**src/rtl/hack_pc_jump.sv**
```systemverilog
// Program-counter stage of the Hack CPU.
// Picks the next instruction address from the jump target, PC+1 or hold, and
// freezes in a HALTED state when the canonical termination loop is detected.
module hack_pc_jump #(
  parameter int unsigned      WIDTH       = 16,
  parameter logic [WIDTH-1:0] RESET_VEC   = '0,
  parameter bit               HALT_DETECT = 1'b1
) (
  input  logic             clk,
  input  logic             reset,
  input  logic             en,
  input  logic             is_c,
  input  logic [2:0]       jmp,
  input  logic             zr,
  input  logic             ng,
  input  logic [WIDTH-1:0] target,
  output logic [WIDTH-1:0] pc,
  output logic             jumped,
  output logic             halted
);

  typedef enum logic [0:0] {
    StRun,
    StHalted
  } state_e;

  state_e           state_q, state_d;
  logic [WIDTH-1:0] pc_q, pc_d;
  logic             jumped_q, jumped_d;

  logic             take;
  logic             halt_hit;
  logic [WIDTH-1:0] pc_inc;
  logic [WIDTH-1:0] pc_dec;

  // Jump decision and termination-loop detection.
  always_comb begin
    pc_inc = pc_q + WIDTH'(1);
    pc_dec = pc_q - WIDTH'(1);
    take   = is_c & ((jmp[2] & ng) | (jmp[1] & zr) | (jmp[0] & ~ng & ~zr));
    // Only an unconditional jump to self or to pc-1 ("(END) @END; 0;JMP") counts.
    halt_hit = HALT_DETECT && is_c && (jmp == 3'b111) &&
               ((target == pc_q) || (target == pc_dec));
  end

  // Next-state selection; HALTED and stalls hold everything.
  always_comb begin
    state_d  = state_q;
    pc_d     = pc_q;
    jumped_d = jumped_q;
    unique case (state_q)
      StRun: begin
        if (en) begin
          if (take) begin
            pc_d     = target;
            jumped_d = 1'b1;
            if (halt_hit) begin
              state_d = StHalted;
            end
          end else begin
            pc_d     = pc_inc;
            jumped_d = 1'b0;
          end
        end
      end
      StHalted: begin
        state_d = StHalted;
      end
      default: begin
        state_d = StRun;
      end
    endcase
  end

  // State registers with synchronous reset taking priority over everything.
  always_ff @(posedge clk) begin
    if (reset) begin
      state_q  <= StRun;
      pc_q     <= RESET_VEC;
      jumped_q <= 1'b0;
    end else begin
      state_q  <= state_d;
      pc_q     <= pc_d;
      jumped_q <= jumped_d;
    end
  end

  assign pc     = pc_q;
  assign jumped = jumped_q;
  assign halted = (state_q == StHalted);

endmodule

```
**config.mk**
```make
export PLATFORM = ihp-sg13g2
export DESIGN_NAME = hack_pc_jump
export DESIGN_NICKNAME = d
export VERILOG_FILES = /design/src/rtl/hack_pc_jump.sv
export SDC_FILE = /design/constraint.sdc
export NUM_CORES = 1
export LEC_CHECK = 0
export BUFFER_PORTS_ARGS = -buffer_cell sg13g2_buf_2
export CELL_PAD_IN_SITES_DETAIL_PLACEMENT = 0
export CELL_PAD_IN_SITES_GLOBAL_PLACEMENT = 1
export CORE_UTILIZATION = 40
export CTS_BUF_LIST = sg13g2_buf_4 sg13g2_buf_8 sg13g2_buf_16
export DETAILED_ROUTE_END_ITERATION = 10
export HOLD_SLACK_MARGIN = 0.03
export PLACE_DENSITY = 0.74
export SYNTH_ARGS = -nofsm -noshare
export SYNTH_HDL_FRONTEND = slang
export SYNTH_SLANG_ARGS = --single-unit
export TNS_END_PERCENT = 5
```
**constraint.sdc**
```tcl
create_clock -name clk -period 3.32 [get_ports clk]
set_input_delay 0.332 -clock clk [delete_from_list [all_inputs] [get_ports clk]]
set_output_delay 0.332 -clock clk [all_outputs]
set_load 0.03 [all_outputs]
```
-- Word level (Yosys, flattened, before mapping)
Index checks and enable logic that the tools add are counted.
W data, S select, Z words.
- reductions and logical operators: 4
- divide/modulo/power cells: 0
- equal/unequal tests: 3
- muxes and demuxes: 6
- shift-type cells: 0
- bitwise logic cells: 10
- $lt $le $gt $ge: 0
- $mul: 0
- add/subtract/negate cells: 2
- operators by type and width (cell ; count):
    $eq A16 B16 Y1 ; 2
    $add A16 B1 Y16 const B ; 1
    $mux W16 ; 1
    $sub A16 B1 Y16 const B ; 1
    $and A1 B1 Y1 ; 5
    $mux W1 ; 4
    $eq A3 B3 Y1 const B ; 1
    $not A1 Y1 ; 3
    $logic_and A1 B1 Y1 ; 2
    $or A1 B1 Y1 ; 2
    $pmux W1 S2 ; 1
    $reduce_and A2 Y1 ; 1
    $logic_or A1 B1 Y1 ; 1
- input port bits: 25
- memories: 0
- latch bits: 0
- flip-flop bits (word level): 18
- word-level logic and storage cells: 28
- ROM bits: 0
- bits in writable memories: 0
- output and inout bits: 18

-- Logic depth before layout (Yosys ltp)
Gate-level depths: netlist of the first run.
- word-level depth: 8
- gate-level depth with buffers: 8
- mapped depth without buffers: 6

-- Least setup slack after synthesis of the first run
OpenSTA, ideal clock, no wires.
- path type: register to register
- start: register pc_q[3], in the netlist pc[3]
- end: register pc_q[15], in the netlist pc[15]
- required time: 3.198 ns
- buffers on the path: 1
- arrival: 1.388 ns
- setup slack: 1.810 ns
- stages on the path, launching flop included: 8
- library setup time: 0.122 ns
- period minus slack after synthesis: 1.510 ns
- cell sequence: dfrbpq_1 -> buf_8 -> nand4_1 -> nor4_1 -> and4_2 -> nand4_1 -> a21o_1 -> a21oi_1
- word-level cells in the longest chain between the ends: 2
- RTL lines (element ; RTL line ; RTL):
    from (decl) ; 28 ; logic [WIDTH-1:0] pc_q, pc_d;
    from (signal assigned) ; 83 ; pc_q <= pc_d;
    $add A16 B1 Y16 ; 38 ; pc_inc = pc_q + WIDTH'(1);
    $mux W16 ; 54 ; if (take) begin
Every way passes these cells.
A chain may end at the register's enable or synchronous reset.

-- Final worst setup path of the first run
- start: register pc_q[0], in the netlist pc[0]
- end: register pc_q[15], in the netlist pc[15]
The elaborated chain is that of the path after synthesis.

==> qor.json, run 1 <==
{
  "critical_path.startpoint_type": "flip-flop",
  "tns_ns": 0,
  "synthFlopType": "sg13g2_dfrbpq_1",
  "holdCritPathClass": "in -> reg",
  "number_of_failing_setup_endpoints_in_the_final_timing_report": 0,
  "yosys_warn_count": 1,
  "critical_path.max_fanout": 8,
  "grt_antenna_before_repair": 0,
  "synth.cell_area_um2": 3342,
  "drt.antenna.violating_nets": 0,
  "ctsResizeCount": 0,
  "route.detailed.wl_per_inst_um": 22.27,
  "h-tree-depth": 2,
  "syn_to_final_growth_pct": 15.36,
  "fraction_of_final_layout_cells_sized_beyond_drive_strength_1_pct": 15.36,
  "final_nets": 357,
  "post-route-min-period_ns": 1.661,
  "critPathMaxStageDelay_ns": 0.35,
  "timing.critical_path.required_ns": 3.39,
  "vias_cell": 5.786,
  "worst_path_dominant_cell_family": "simple AND/OR/NAND/NOR gates",
  "path_buf_inv": 0,
  "synth.yosys.seq_area_share_pct": 26.39,
  "p_leak_nw": 256.2,
  "clk_transition_reported_paths_ns": 0.04,
  "clkPwrFrac_pct": 20.1,
  "sum_of_overflow_across_all_layers_after_global_routing": 0,
  "place.detailed.hpwl_um": 6046,
  "ctsRootBufferMaster": "sg13g2_buf_4",
  "floorplan.rows": 23,
  "comb_power_share_pct": 23.4,
  "placed_cells_incl_taps": 325,
  "drt-initial-drc-count": 103,
  "fanout_violations": 0,
  "dr_wl_metal4_um": 193,
  "placeableCoreArea_um2": 7887,
  "timing_hold_violations_final": 0,
  "setup_ws_ns": 1.659,
  "critPathCaptureType": "flip-flop",
  "netlist_top_cells_count": "sg13g2_o21ai_1, sg13g2_a21oi_1, sg13g2_nor2_1",
  "sequential_power_share_pct": 56.5,
  "rsz_0062_raised_after_global_routing": "no",
  "cts_tree": "built",
  "routed_wirelength_um": 7393,
  "drc_errors": 0,
  "hold-worst-slack_ns": 0.3010,
  "cts_made_buffers": 5,
  "critical_path.slowest_cell": "sg13g2_nand4_1",
  "internal-power_mw": 0.4146,
  "netlist_instances": 260,
  "synth_top_cells_by_area": "sg13g2_dfrbpq_1, sg13g2_o21ai_1, sg13g2_a21oi_1",
  "post-cts-setup-buffers": 0,
  "crit_type": "reg -> reg",
  "power_density_nw_per_um2": 143.2,
  "postSynthRegisterBits": 18,
  "gp_congestion": 0.5381,
  "buffer_ports.inserted": 42,
  "fraction_of_power_spent_switching_nets_pct": 24.85,
  "die_area_um2": 15980,
  "diodes": 0,
  "drtPass1Iterations": 4,
  "synth.lib_cells_used.distinct": 32,
  "clk_path_buf_depth": 2,
  "filler_cell_count": 525,
  "die_h_um": 126.4,
  "clkLatencyLatePin_ns": 0.19,
  "grt_use_total_pct": 6.850,
  "status": "completed",
  "yosys.cell_count.top_type": "sg13g2_o21ai_1",
  "final_max_slew_viol_count": 0,
  "netSwitchingPower_mw": 0.1372,
  "post-route-period-util_pct": 50.03,
  "worst_ir_drop_vdd_mv": 1.378,
  "cp_cell_sequence": "nand4_1 > nor4_1 > and4_2 > nand4_1 > a21o_1 > a21oi_1",
  "final_core_utilization_pct": 48.88,
  "well_tap_count": 0,
  "synth_top_area_share_pct": 26.39,
  "first_global_vias": 2029,
  "die_width_um": 126.4,
  "tightest_slew_ns": 0.3536,
  "metal3_length_um": 3496,
  "pin_count": 43,
  "syn_avg_cell_area_um2": 12.85,
  "critPathArrivalTime_ns": 1.73,
  "cap_viol_max_count": 0,
  "cts_num_sinks": 18,
  "netlist.top_cell.by_area": "sg13g2_dfrbpq_1",
  "grt_max_degree": 9,
  "routed-via-count": 1921,
  "cts_hold_repair.buffers": 0,
  "grt_pass1_wl_um": 12290,
  "fin_skew_ns": 0.003980,
  "max_clock_freq_mhz": 602.1,
  "start_util_pct": 42.37,
  "post_layout_nonfiller_instances": 332,
  "worst_path_most_repeated_cell": "sg13g2_nand4_1",
  "maxSlewHeadroom_pct": 85.90,
  "worst_slack_placed_ns": 1.651,
  "route.layer.metal2.wl_um": 3704
}
cell families after synthesis:
| logic type | share of synthesized area [%] |
|---|---|
| and+or+nand+nor | 33.28 |
| AOI/OAI and AO/OA | 19.86 |
| buffers and inverters | 9.610 |
| DFF | 26.39 |
| xor gates and xnor gates | 7.384 |
| muxes | 3.258 |
| other | 0.2172 |
final cells by class:
| cell class | count | area [um2] | share of cell area, % |
|---|---|---|---|
| Multi-Input combinational cell | 209 | 2132 | 55.29 |
| Clock buffer | 5 | 72.58 | 1.882 |
| Sequential cell | 18 | 881.8 | 22.87 |
| Inverter | 16 | 87.09 | 2.259 |
| Tie cell | 18 | 130.6 | 3.388 |
| Clock inverter | 2 | 10.89 | 0.2824 |
| Timing Repair Buffer | 64 | 540.7 | 14.02 |
per-layer routing:
metal	vias up	global-route usage [%]	part of all wire, %
Metal1	1064	-	-
Metal2	822	16.83	50
Metal3	35	11.22	47
Metal4	0	0	2.6
Metal5	-	0	0
worst paths after layout:
path,endpoint,from,slack [ns],cells after the start
max,pc[15],pc[0],1.66,6
min,pc[15],reset,0.30,2
max reg2reg,pc[15],pc[0],1.66,6
min reg2reg,jumped,jumped,0.30,2
per-stage QoR:
stage	cell area (um2)	power, mW
after floorplan	3466	0.4085
after global placement	3772	0.4447
after detailed placement	3772	0.4446
after CTS	3856	0.5591
after global routing	3856	0.5837
final	3856	0.5521
power by group through the flow:
stage | sequential [mW] | combinational (mW) | clock [mW]
final | 0.312 | 0.129 | 0.111
after global routing | 0.313 | 0.146 | 0.125
after CTS | 0.312 | 0.130 | 0.117
after detailed placement | 0.316 | 0.129 | 0
after global placement | 0.315 | 0.129 | 0
after floorplan | 0.322 | 0.0864 | 0
worst reg2reg max path: stages, from the launching register on:
cell and delay [ns]:
sg13g2_dfrbpq_1 0.28, sg13g2_nand4_1 0.35, sg13g2_nor4_1 0.31, sg13g2_and4_2 0.28, sg13g2_nand4_1 0.12, sg13g2_a21o_1 0.13
sg13g2_a21oi_1 0.07
sequential cells by signal, indices dropped and copies added (netlist names):
signal	flops
jumped	1
pc	16
halted	1
placed cells by master (no fill, tap or decap), types with 10 or more instances in the layout:
cell type / n
sg13g2_inv_1: 18
sg13g2_dfrbpq_1: 18
sg13g2_nor2b_1: 15
sg13g2_nand4_1: 10
sg13g2_tiehi: 18
sg13g2_nor3_1: 12
sg13g2_o21ai_1: 27
sg13g2_buf_2: 42
sg13g2_nand2_1: 18
sg13g2_nor2_1: 22
sg13g2_buf_1: 22
sg13g2_nand3_1: 13
sg13g2_a21oi_1: 24
sg13g2_xnor2_1: 12
Power figures use the tool's default switching activity.
==> run 2: changes to the inputs <==
--- a/config.mk
+++ b/config.mk
@@ -8,11 +8,11 @@
 export BUFFER_PORTS_ARGS = -buffer_cell sg13g2_buf_2
 export CELL_PAD_IN_SITES_DETAIL_PLACEMENT = 0
 export CELL_PAD_IN_SITES_GLOBAL_PLACEMENT = 1
-export CORE_UTILIZATION = 40
+export CORE_UTILIZATION = 39
 export CTS_BUF_LIST = sg13g2_buf_4 sg13g2_buf_8 sg13g2_buf_16
 export DETAILED_ROUTE_END_ITERATION = 10
 export HOLD_SLACK_MARGIN = 0.03
-export PLACE_DENSITY = 0.74
+export PLACE_DENSITY = 0.75
 export SYNTH_ARGS = -nofsm -noshare
 export SYNTH_HDL_FRONTEND = slang
 export SYNTH_SLANG_ARGS = --single-unit
==> constraint.sdc (replaced) <==
create_clock -name clk -period 1.4 [get_ports clk]
set_input_delay 0.14 -clock clk [delete_from_list [all_inputs] [get_ports clk]]
set_output_delay 0.14 -clock clk [all_outputs]
set_load 0.03 [all_outputs]
==> qor.json, run 2 (synthesis gave the netlist of run 1 again) <==
{
  "status": "completed",
  "netSwitchingPower": {"value": 0.3401, "unit": "mW", "change": "+150%"},
  "placeableCoreArea": {"value": 8361, "unit": "um2", "change": "+6.0%"},
  "start_util": {"value": 39.97, "unit": "%", "change": "-2.4 points"},
  "grt_pass1_wl": {"value": 12720, "unit": "um", "change": "+3.5%"},
  "max_clock_freq": {"value": 752.1, "unit": "MHz", "change": "+25%"},
  "gp_congestion": {"value": 0.5310, "change": "-1.3%"},
  "critical_path.startpoint_type": "flip-flop",
  "cts_made_buffers": {"value": 5, "change": "unchanged"},
  "number_of_failing_setup_endpoints_in_the_final_timing_report": {"value": 0, "change": "unchanged"},
  "h-tree-depth": {"value": 2, "change": "unchanged"},
  "final_cell_mix": "sg13g2_buf_2, sg13g2_buf_1, sg13g2_o21ai_1",
  "ctsRootBufferMaster": "sg13g2_buf_4",
  "grt_use_total": {"value": 6.920, "unit": "%", "change": "+0.070 points"},
  "route.detailed.wl_per_inst": {"value": 22.42, "unit": "um", "change": "+0.70%"},
  "post-route-cell-area": {"value": 4048, "unit": "um2", "change": "+5.0%"},
  "drt-initial-drc-count": {"value": 110, "change": "+6.8%"},
  "fanout_violations": {"value": 0, "change": "unchanged"},
  "critical_path.max_fanout": {"value": 6, "change": "-2"},
  "drc_errors": {"value": 0, "change": "unchanged"},
  "layout.cells.most_common": "sg13g2_buf_2",
  "floorplan.rows": {"value": 24, "change": "+4.3%"},
  "multi_input_area": {"value": 2165, "unit": "um2", "change": "+1.5%"},
  "drtPass1Iterations": {"value": 4, "change": "unchanged"},
  "final_nets": {"value": 373, "change": "+4.5%"},
  "regArea": {"value": 889.1, "unit": "um2", "change": "+0.82%"},
  "drt.antenna.violating_nets": {"value": 0, "change": "unchanged"},
  "cp_cell_sequence": "buf_1 > nor3_2 > and4_2 > and4_1 > nor4_1 > or4_1 > o21ai_1",
  "clk_path_buf_depth": {"value": 2, "change": "unchanged"},
  "cts_hold_repair.buffers": {"value": 0, "change": "unchanged"},
  "well_tap_count": {"value": 0, "change": "unchanged"},
  "critPathCaptureType": "flip-flop",
  "critPathArrivalTime": {"value": 1.40, "unit": "ns", "change": "-0.33 ns"},
  "timing_hold_violations_final": {"value": 0, "change": "unchanged"},
  "setup_ws": {"value": 0.07037, "unit": "ns", "change": "-1.589 ns"},
  "place.detailed.hpwl": {"value": 6452, "unit": "um", "change": "+6.7%"},
  "routed_wirelength": {"value": 7826, "unit": "um", "change": "+5.9%"},
  "grt_max_degree": {"value": 9, "change": "unchanged"},
  "first_global_vias": {"value": 2095, "change": "+3.3%"},
  "worst_path_dominant_cell_family": "simple AND/OR/NAND/NOR gates",
  "crit_type": "reg -> reg",
  "clk_transition_reported_paths": {"value": 0.05, "unit": "ns", "change": "about the same"},
  "timing.critical_path.required": {"value": 1.47, "unit": "ns", "change": "-1.92 ns"},
  "routed-via-count": {"value": 1996, "change": "+3.9%"},
  "power_density": {"value": 331.1, "unit": "nW/um2", "change": "+130%"},
  "grt_antenna_before_repair": {"value": 0, "change": "unchanged"},
  "sum_of_overflow_across_all_layers_after_global_routing": {"value": 0, "change": "unchanged"},
  "fin_skew": {"value": 0.005345, "unit": "ns", "change": "+0.001365 ns"},
  "cts_num_sinks": {"value": 18, "change": "unchanged"},
  "filler_cell_count": {"value": 571, "change": "+8.8%"},
  "sequential_power_share": {"value": 55.1, "unit": "%", "change": "-1.4 points"},
  "fraction_of_power_spent_switching_nets": {"value": 25.38, "unit": "%", "change": "+0.52 points"},
  "maxSlewHeadroom": {"value": 90.53, "unit": "%", "change": "+4.6 points"},
  "internal-power": {"value": 1.000, "unit": "mW", "change": "+140%"},
  "pin_count": {"value": 43, "change": "unchanged"},
  "cts_tree": "built",
  "die_area": {"value": 16270, "unit": "um2", "change": "+1.9%"},
  "clkPwrFrac": {"value": 20.3, "unit": "%", "change": "+0.2 points"},
  "worst_slack_placed": {"value": 0.07142, "unit": "ns", "change": "-1.579 ns"},
  "tns": {"value": 0, "unit": "ns", "change": "unchanged"},
  "post-route-min-period": {"value": 1.330, "unit": "ns", "change": "-0.3313 ns"},
  "buffer_ports.inserted": {"value": 42, "change": "unchanged"},
  "tightest_slew": {"value": 0.2375, "unit": "ns", "change": "-0.1161 ns"},
  "rsz_0062_raised_after_global_routing": "yes",
  "holdCritPathClass": "in -> reg",
  "cap_viol_max_count": {"value": 0, "change": "unchanged"},
  "comb_power_share": {"value": 24.6, "unit": "%", "change": "+1.2 points"},
  "fraction_of_final_layout_cells_sized_beyond_drive_strength_1": {"value": 19.48, "unit": "%", "change": "+4.1 points"},
  "power.total": {"value": 1.340, "unit": "mW", "change": "+140%"},
  "syn_to_final_growth_pct": 21.12,
  "diodes": {"value": 0, "change": "unchanged"},
  "die_width": {"value": 127.6, "unit": "um", "change": "+0.92%"},
  "vias_cell": {"value": 5.719, "change": "-1.2%"},
  "p_leak": {"value": 274.1, "unit": "nW", "change": "+7.0%"},
  "clkLatencyLatePin": {"value": 0.19, "unit": "ns", "change": "about the same"},
  "path_buf_inv": {"value": 1, "change": "+1"},
  "post_dp_cell_area": {"value": 3886, "unit": "um2", "change": "+3.0%"},
  "worst_ir_drop_vdd": {"value": 6.067, "unit": "mV", "change": "+340%"},
  "post-route-period-util": {"value": 94.97, "unit": "%", "change": "+45 points"},
  "final_core_utilization": {"value": 48.42, "unit": "%", "change": "-0.47 points"},
  "largest_register_ffs": {"value": 16, "change": "unchanged"},
  "critPathMaxStageDelay": {"value": 0.25, "unit": "ns", "change": "-0.10 ns"},
  "final_max_slew_viol_count": {"value": 0, "change": "unchanged"},
  "die_h": {"value": 127.6, "unit": "um", "change": "+0.92%"},
  "critical_path.slowest_cell": "sg13g2_and4_2"
}
run 2: changes by cell type in the layout (fill, tap and decap cells not counted), moves of 2 or more:
cell	delta
sg13g2_dfrbpq_2	+4
sg13g2_buf_4	+3
sg13g2_nor3_2	+2
sg13g2_nor3_1	-2
sg13g2_buf_1	+8
sg13g2_dfrbpq_1	-4
sg13g2_buf_2	+5
run 2: metrics by stage:
stage	std cells	hold slack [ns]
after global routing	349	0.1226
after floorplan	277	0.2988
after CTS	345	0.1200
after detailed placement	337	0.2934
after global placement	337	0.2882
final	349	0.1253
run 2: what timing repair did:
action	4_1_cts	5_1_grt
gates resized for setup	0	10
endpoints found under the setup margin	0	4
setup buffers	0	4
run 2: path summary, 6_finish.rpt:
kind / startpoint / endpoint / slack (ns) / cells past startpoint
worst max-delay path: pc[2] / halted / 0.07 / 7
worst min-delay path: reset / pc[2] / 0.13 / 2
worst max register to register: pc[2] / halted / 0.07 / 7
worst min register to register: jumped / jumped / 0.30 / 2
run 2: area by class of cell:
cell class                      count  area share [%]
Clock buffer                        5           1.793
Clock inverter                      3          0.4034
Inverter                           16           2.151
Multi-Input combinational cell    209           53.47
Sequential cell                    18           21.96
Tie cell                           18           3.227
Timing Repair Buffer               80           16.99
run 2: worst reg2reg max path, delay by kind of cell (launching register included):
family	cells	stage delay (ns)
AO/OA/AOI/OAI	1	0.07
buffers and inverters	1	0.13
flip-flops	1	0.18
AND/OR/NAND/NOR	5	0.82
run 2: metal layers:
layer | wire, um | vias up | GRT usage (%) | part of all wire, %
Metal2 | 4136 | 882 | 16.81 | 53
Metal1 | - | 1094 | - | -
Metal5 | 0 | - | 0 | 0
Metal4 | 100 | 0 | 0 | 1.3
Metal3 | 3588 | 20 | 11.46 | 46
run 2: power groups by stage:
stage | logic (mW) | registers [mW] | clock network, mW
after floorplan | 0.205 | 0.765 | 0
after global placement | 0.318 | 0.746 | 0
after detailed placement | 0.320 | 0.747 | 0
after CTS | 0.321 | 0.737 | 0.290
after global routing | 0.368 | 0.739 | 0.312
final | 0.330 | 0.738 | 0.272
==> run 3: changes to the inputs <==
--- a/config.mk
+++ b/config.mk
@@ -8,11 +8,11 @@
 export BUFFER_PORTS_ARGS = -buffer_cell sg13g2_buf_2
 export CELL_PAD_IN_SITES_DETAIL_PLACEMENT = 0
 export CELL_PAD_IN_SITES_GLOBAL_PLACEMENT = 1
-export CORE_UTILIZATION = 39
+export CORE_UTILIZATION = 40
 export CTS_BUF_LIST = sg13g2_buf_4 sg13g2_buf_8 sg13g2_buf_16
 export DETAILED_ROUTE_END_ITERATION = 10
 export HOLD_SLACK_MARGIN = 0.03
-export PLACE_DENSITY = 0.75
+export PLACE_DENSITY = 0.74
 export SYNTH_ARGS = -nofsm -noshare
 export SYNTH_HDL_FRONTEND = slang
 export SYNTH_SLANG_ARGS = --single-unit
==> constraint.sdc (replaced) <==
create_clock -name clk -period 1.49 [get_ports clk]
set_input_delay 0.149 -clock clk [delete_from_list [all_inputs] [get_ports clk]]
set_output_delay 0.149 -clock clk [all_outputs]
set_load 0.03 [all_outputs]
==> qor.json, run 3 (synthesis gave the netlist of run 1 again) <==
{
  "final_cell_mix": "sg13g2_buf_2, sg13g2_buf_1, sg13g2_o21ai_1",
  "placed_cells_incl_taps": {"value": 332, "change": "-1.5%"},
  "largest_register_ffs": {"value": 16, "change": "unchanged"},
  "h-tree-depth": {"value": 2, "change": "unchanged"},
  "worst_ir_drop_vdd": {"value": 4.337, "unit": "mV", "change": "-29%"},
  "critPathMaxStageDelay": {"value": 0.27, "unit": "ns", "change": "+0.02 ns"},
  "cts_tree": "built",
  "cp_cell_sequence": "nor3_2 > and4_1 > and4_1 > nor4_1 > or4_1 > o21ai_1",
  "buffer_ports.inserted": {"value": 42, "change": "unchanged"},
  "p_leak": {"value": 252.3, "unit": "nW", "change": "-8.0%"},
  "fanout_violations": {"value": 0, "change": "unchanged"},
  "diodes": {"value": 0, "change": "unchanged"},
  "cap_viol_max_count": {"value": 0, "change": "unchanged"},
  "clk_path_buf_depth": {"value": 2, "change": "unchanged"},
  "timing.critical_path.required": {"value": 1.56, "unit": "ns", "change": "+0.09 ns"},
  "critical_path.slowest_cell": "sg13g2_and4_1",
  "place.detailed.hpwl": {"value": 6224, "unit": "um", "change": "-3.5%"},
  "routed_wirelength": {"value": 7649, "unit": "um", "change": "-2.3%"},
  "path_buf_inv": {"value": 0, "change": "-1"},
  "cts_num_sinks": {"value": 18, "change": "unchanged"},
  "final_nets": {"value": 367, "change": "-1.6%"},
  "filler_cell_count": {"value": 518, "change": "-9.3%"},
  "post-route-min-period": {"value": 1.372, "unit": "ns", "change": "+0.04257 ns"},
  "sum_of_overflow_across_all_layers_after_global_routing": {"value": 0, "change": "unchanged"},
  "gp_congestion": {"value": 0.5473, "change": "+3.1%"},
  "cts_made_buffers": {"value": 5, "change": "unchanged"},
  "setup_ws": {"value": 0.1178, "unit": "ns", "change": "+0.04743 ns"},
  "grt_max_degree": {"value": 9, "change": "unchanged"},
  "power.total": {"value": 1.251, "unit": "mW", "change": "-6.6%"},
  "pin_count": {"value": 43, "change": "unchanged"},
  "routed-via-count": {"value": 1977, "change": "-0.95%"},
  "post-route-period-util": {"value": 92.09, "unit": "%", "change": "-2.9 points"},
  "drtPass1Iterations": {"value": 4, "change": "unchanged"},
  "grt_use_total": {"value": 6.837, "unit": "%", "change": "-0.082 points"},
  "power_density": {"value": 316.4, "unit": "nW/um2", "change": "-4.5%"},
  "ctsRootBufferMaster": "sg13g2_buf_4",
  "tightest_slew": {"value": 0.2528, "unit": "ns", "change": "+0.01537 ns"},
  "die_h": {"value": 126.4, "unit": "um", "change": "-0.91%"},
  "syn_to_final_growth_pct": 18.35,
  "final_max_slew_viol_count": {"value": 0, "change": "unchanged"},
  "worst_path_most_repeated_cell": "sg13g2_and4_1",
  "clk_transition_reported_paths": {"value": 0.05, "unit": "ns", "change": "about the same"},
  "maxSlewHeadroom": {"value": 89.92, "unit": "%", "change": "-0.61 points"},
  "drc_errors": {"value": 0, "change": "unchanged"},
  "die_width": {"value": 126.4, "unit": "um", "change": "-0.91%"},
  "clkLatencyLatePin": {"value": 0.19, "unit": "ns", "change": "about the same"},
  "route.detailed.wl_per_inst": {"value": 22.37, "unit": "um", "change": "-0.26%"},
  "cts_hold_repair.buffers": {"value": 0, "change": "unchanged"},
  "well_tap_count": {"value": 0, "change": "unchanged"},
  "fraction_of_final_layout_cells_sized_beyond_drive_strength_1": {"value": 16.08, "unit": "%", "change": "-3.4 points"},
  "post-cts-setup-buffers": {"value": 0, "change": "unchanged"},
  "critPathArrivalTime": {"value": 1.44, "unit": "ns", "change": "+0.04 ns"},
  "fin_skew": {"value": 0.006145, "unit": "ns", "change": "+0.0008001 ns"},
  "status": "completed",
  "grt_antenna_before_repair": {"value": 0, "change": "unchanged"},
  "ctsResizeCount": {"value": 0, "change": "unchanged"},
  "hold-worst-slack": {"value": 0.1117, "unit": "ns", "change": "-0.01356 ns"},
  "start_util": {"value": 42.37, "unit": "%", "change": "+2.4 points"},
  "drt-initial-drc-count": {"value": 78, "change": "-29%"},
  "max_clock_freq": {"value": 728.8, "unit": "MHz", "change": "-3.1%"},
  "worst_path_dominant_cell_family": "simple AND/OR/NAND/NOR gates",
  "holdCritPathClass": "in -> reg",
  "die_area": {"value": 15980, "unit": "um2", "change": "-1.8%"},
  "vias_cell": {"value": 5.781, "change": "+1.1%"},
  "layout.cells.most_common": "sg13g2_buf_2",
  "rsz_0062_raised_after_global_routing": "no",
  "floorplan.rows": {"value": 23, "change": "-4.2%"},
  "timing_hold_violations_final": {"value": 0, "change": "unchanged"},
  "worst_slack_placed": {"value": 0.04303, "unit": "ns", "change": "-0.02839 ns"},
  "placeableCoreArea": {"value": 7887, "unit": "um2", "change": "-5.7%"},
  "number_of_failing_setup_endpoints_in_the_final_timing_report": {"value": 0, "change": "unchanged"},
  "post_layout_nonfiller_instances": {"value": 342, "change": "-2.0%"},
  "critical_path.startpoint_type": "flip-flop",
  "drt.antenna.violating_nets": {"value": 0, "change": "unchanged"},
  "critical_path.max_fanout": {"value": 8, "change": "+2"},
  "grt_pass1_wl": {"value": 12350, "unit": "um", "change": "-2.9%"},
  "first_global_vias": {"value": 2048, "change": "-2.2%"},
  "crit_type": "reg -> reg",
  "critPathCaptureType": "flip-flop"
}
[run 3: cell types whose count changed in the layout (fill, tap and decap cells not counted), sizes merged]
cell,delta
buf,-6
inv,-1
[run 3: layout make-up]
type,count,area (um2),share of cell area (%)
tie cells,18,130.6,3.303
clock inverters,2,10.89,0.2752
repair buffers,74,629.6,15.92
flip-flops and latches,18,881.8,22.29
multi-input cells,209,2143,54.17
clock buffers,5,72.58,1.835
inverters,16,87.09,2.202
[run 3: stage by stage]
stage	TNS, ns	utilization [%]	instance area [um2]
after CTS	0	49.69	3919
after global routing	0	50.15	3955
final	0	50.15	3955
after floorplan	-0.01224	-	3476
after detailed placement	0	48.63	3836
after global placement	0	48.63	3836
[run 3: worst reg2reg max path: cells and delay by family, from the launching register on]
kind               cells  stage delay (ns)
AOI/OAI and AO/OA      1             0.09
DFF                    1             0.23
and+or+nand+nor        5             0.92
[run 3: worst paths after layout]
check                            start     end  slack, ns  depth (start not counted)
worst max-delay path             pc[1]  halted       0.12                          6
worst min-delay path             reset   pc[0]       0.11                          2
worst max register to register   pc[1]  halted       0.12                          6
worst min register to register  jumped  jumped       0.30                          2
[run 3: where the power goes]
group / switching (mW) / internal, mW
logic: 0.174 / 0.122
clock network: 0.135 / 0.128
registers: 0.0153 / 0.677
total: 0.324 / 0.927
[run 3: metal layers]
metal	routed length (um)	global-route usage [%]
Metal2	3900	16.00
Metal3	3662	11.80
Metal4	86	0
Metal5	0	0
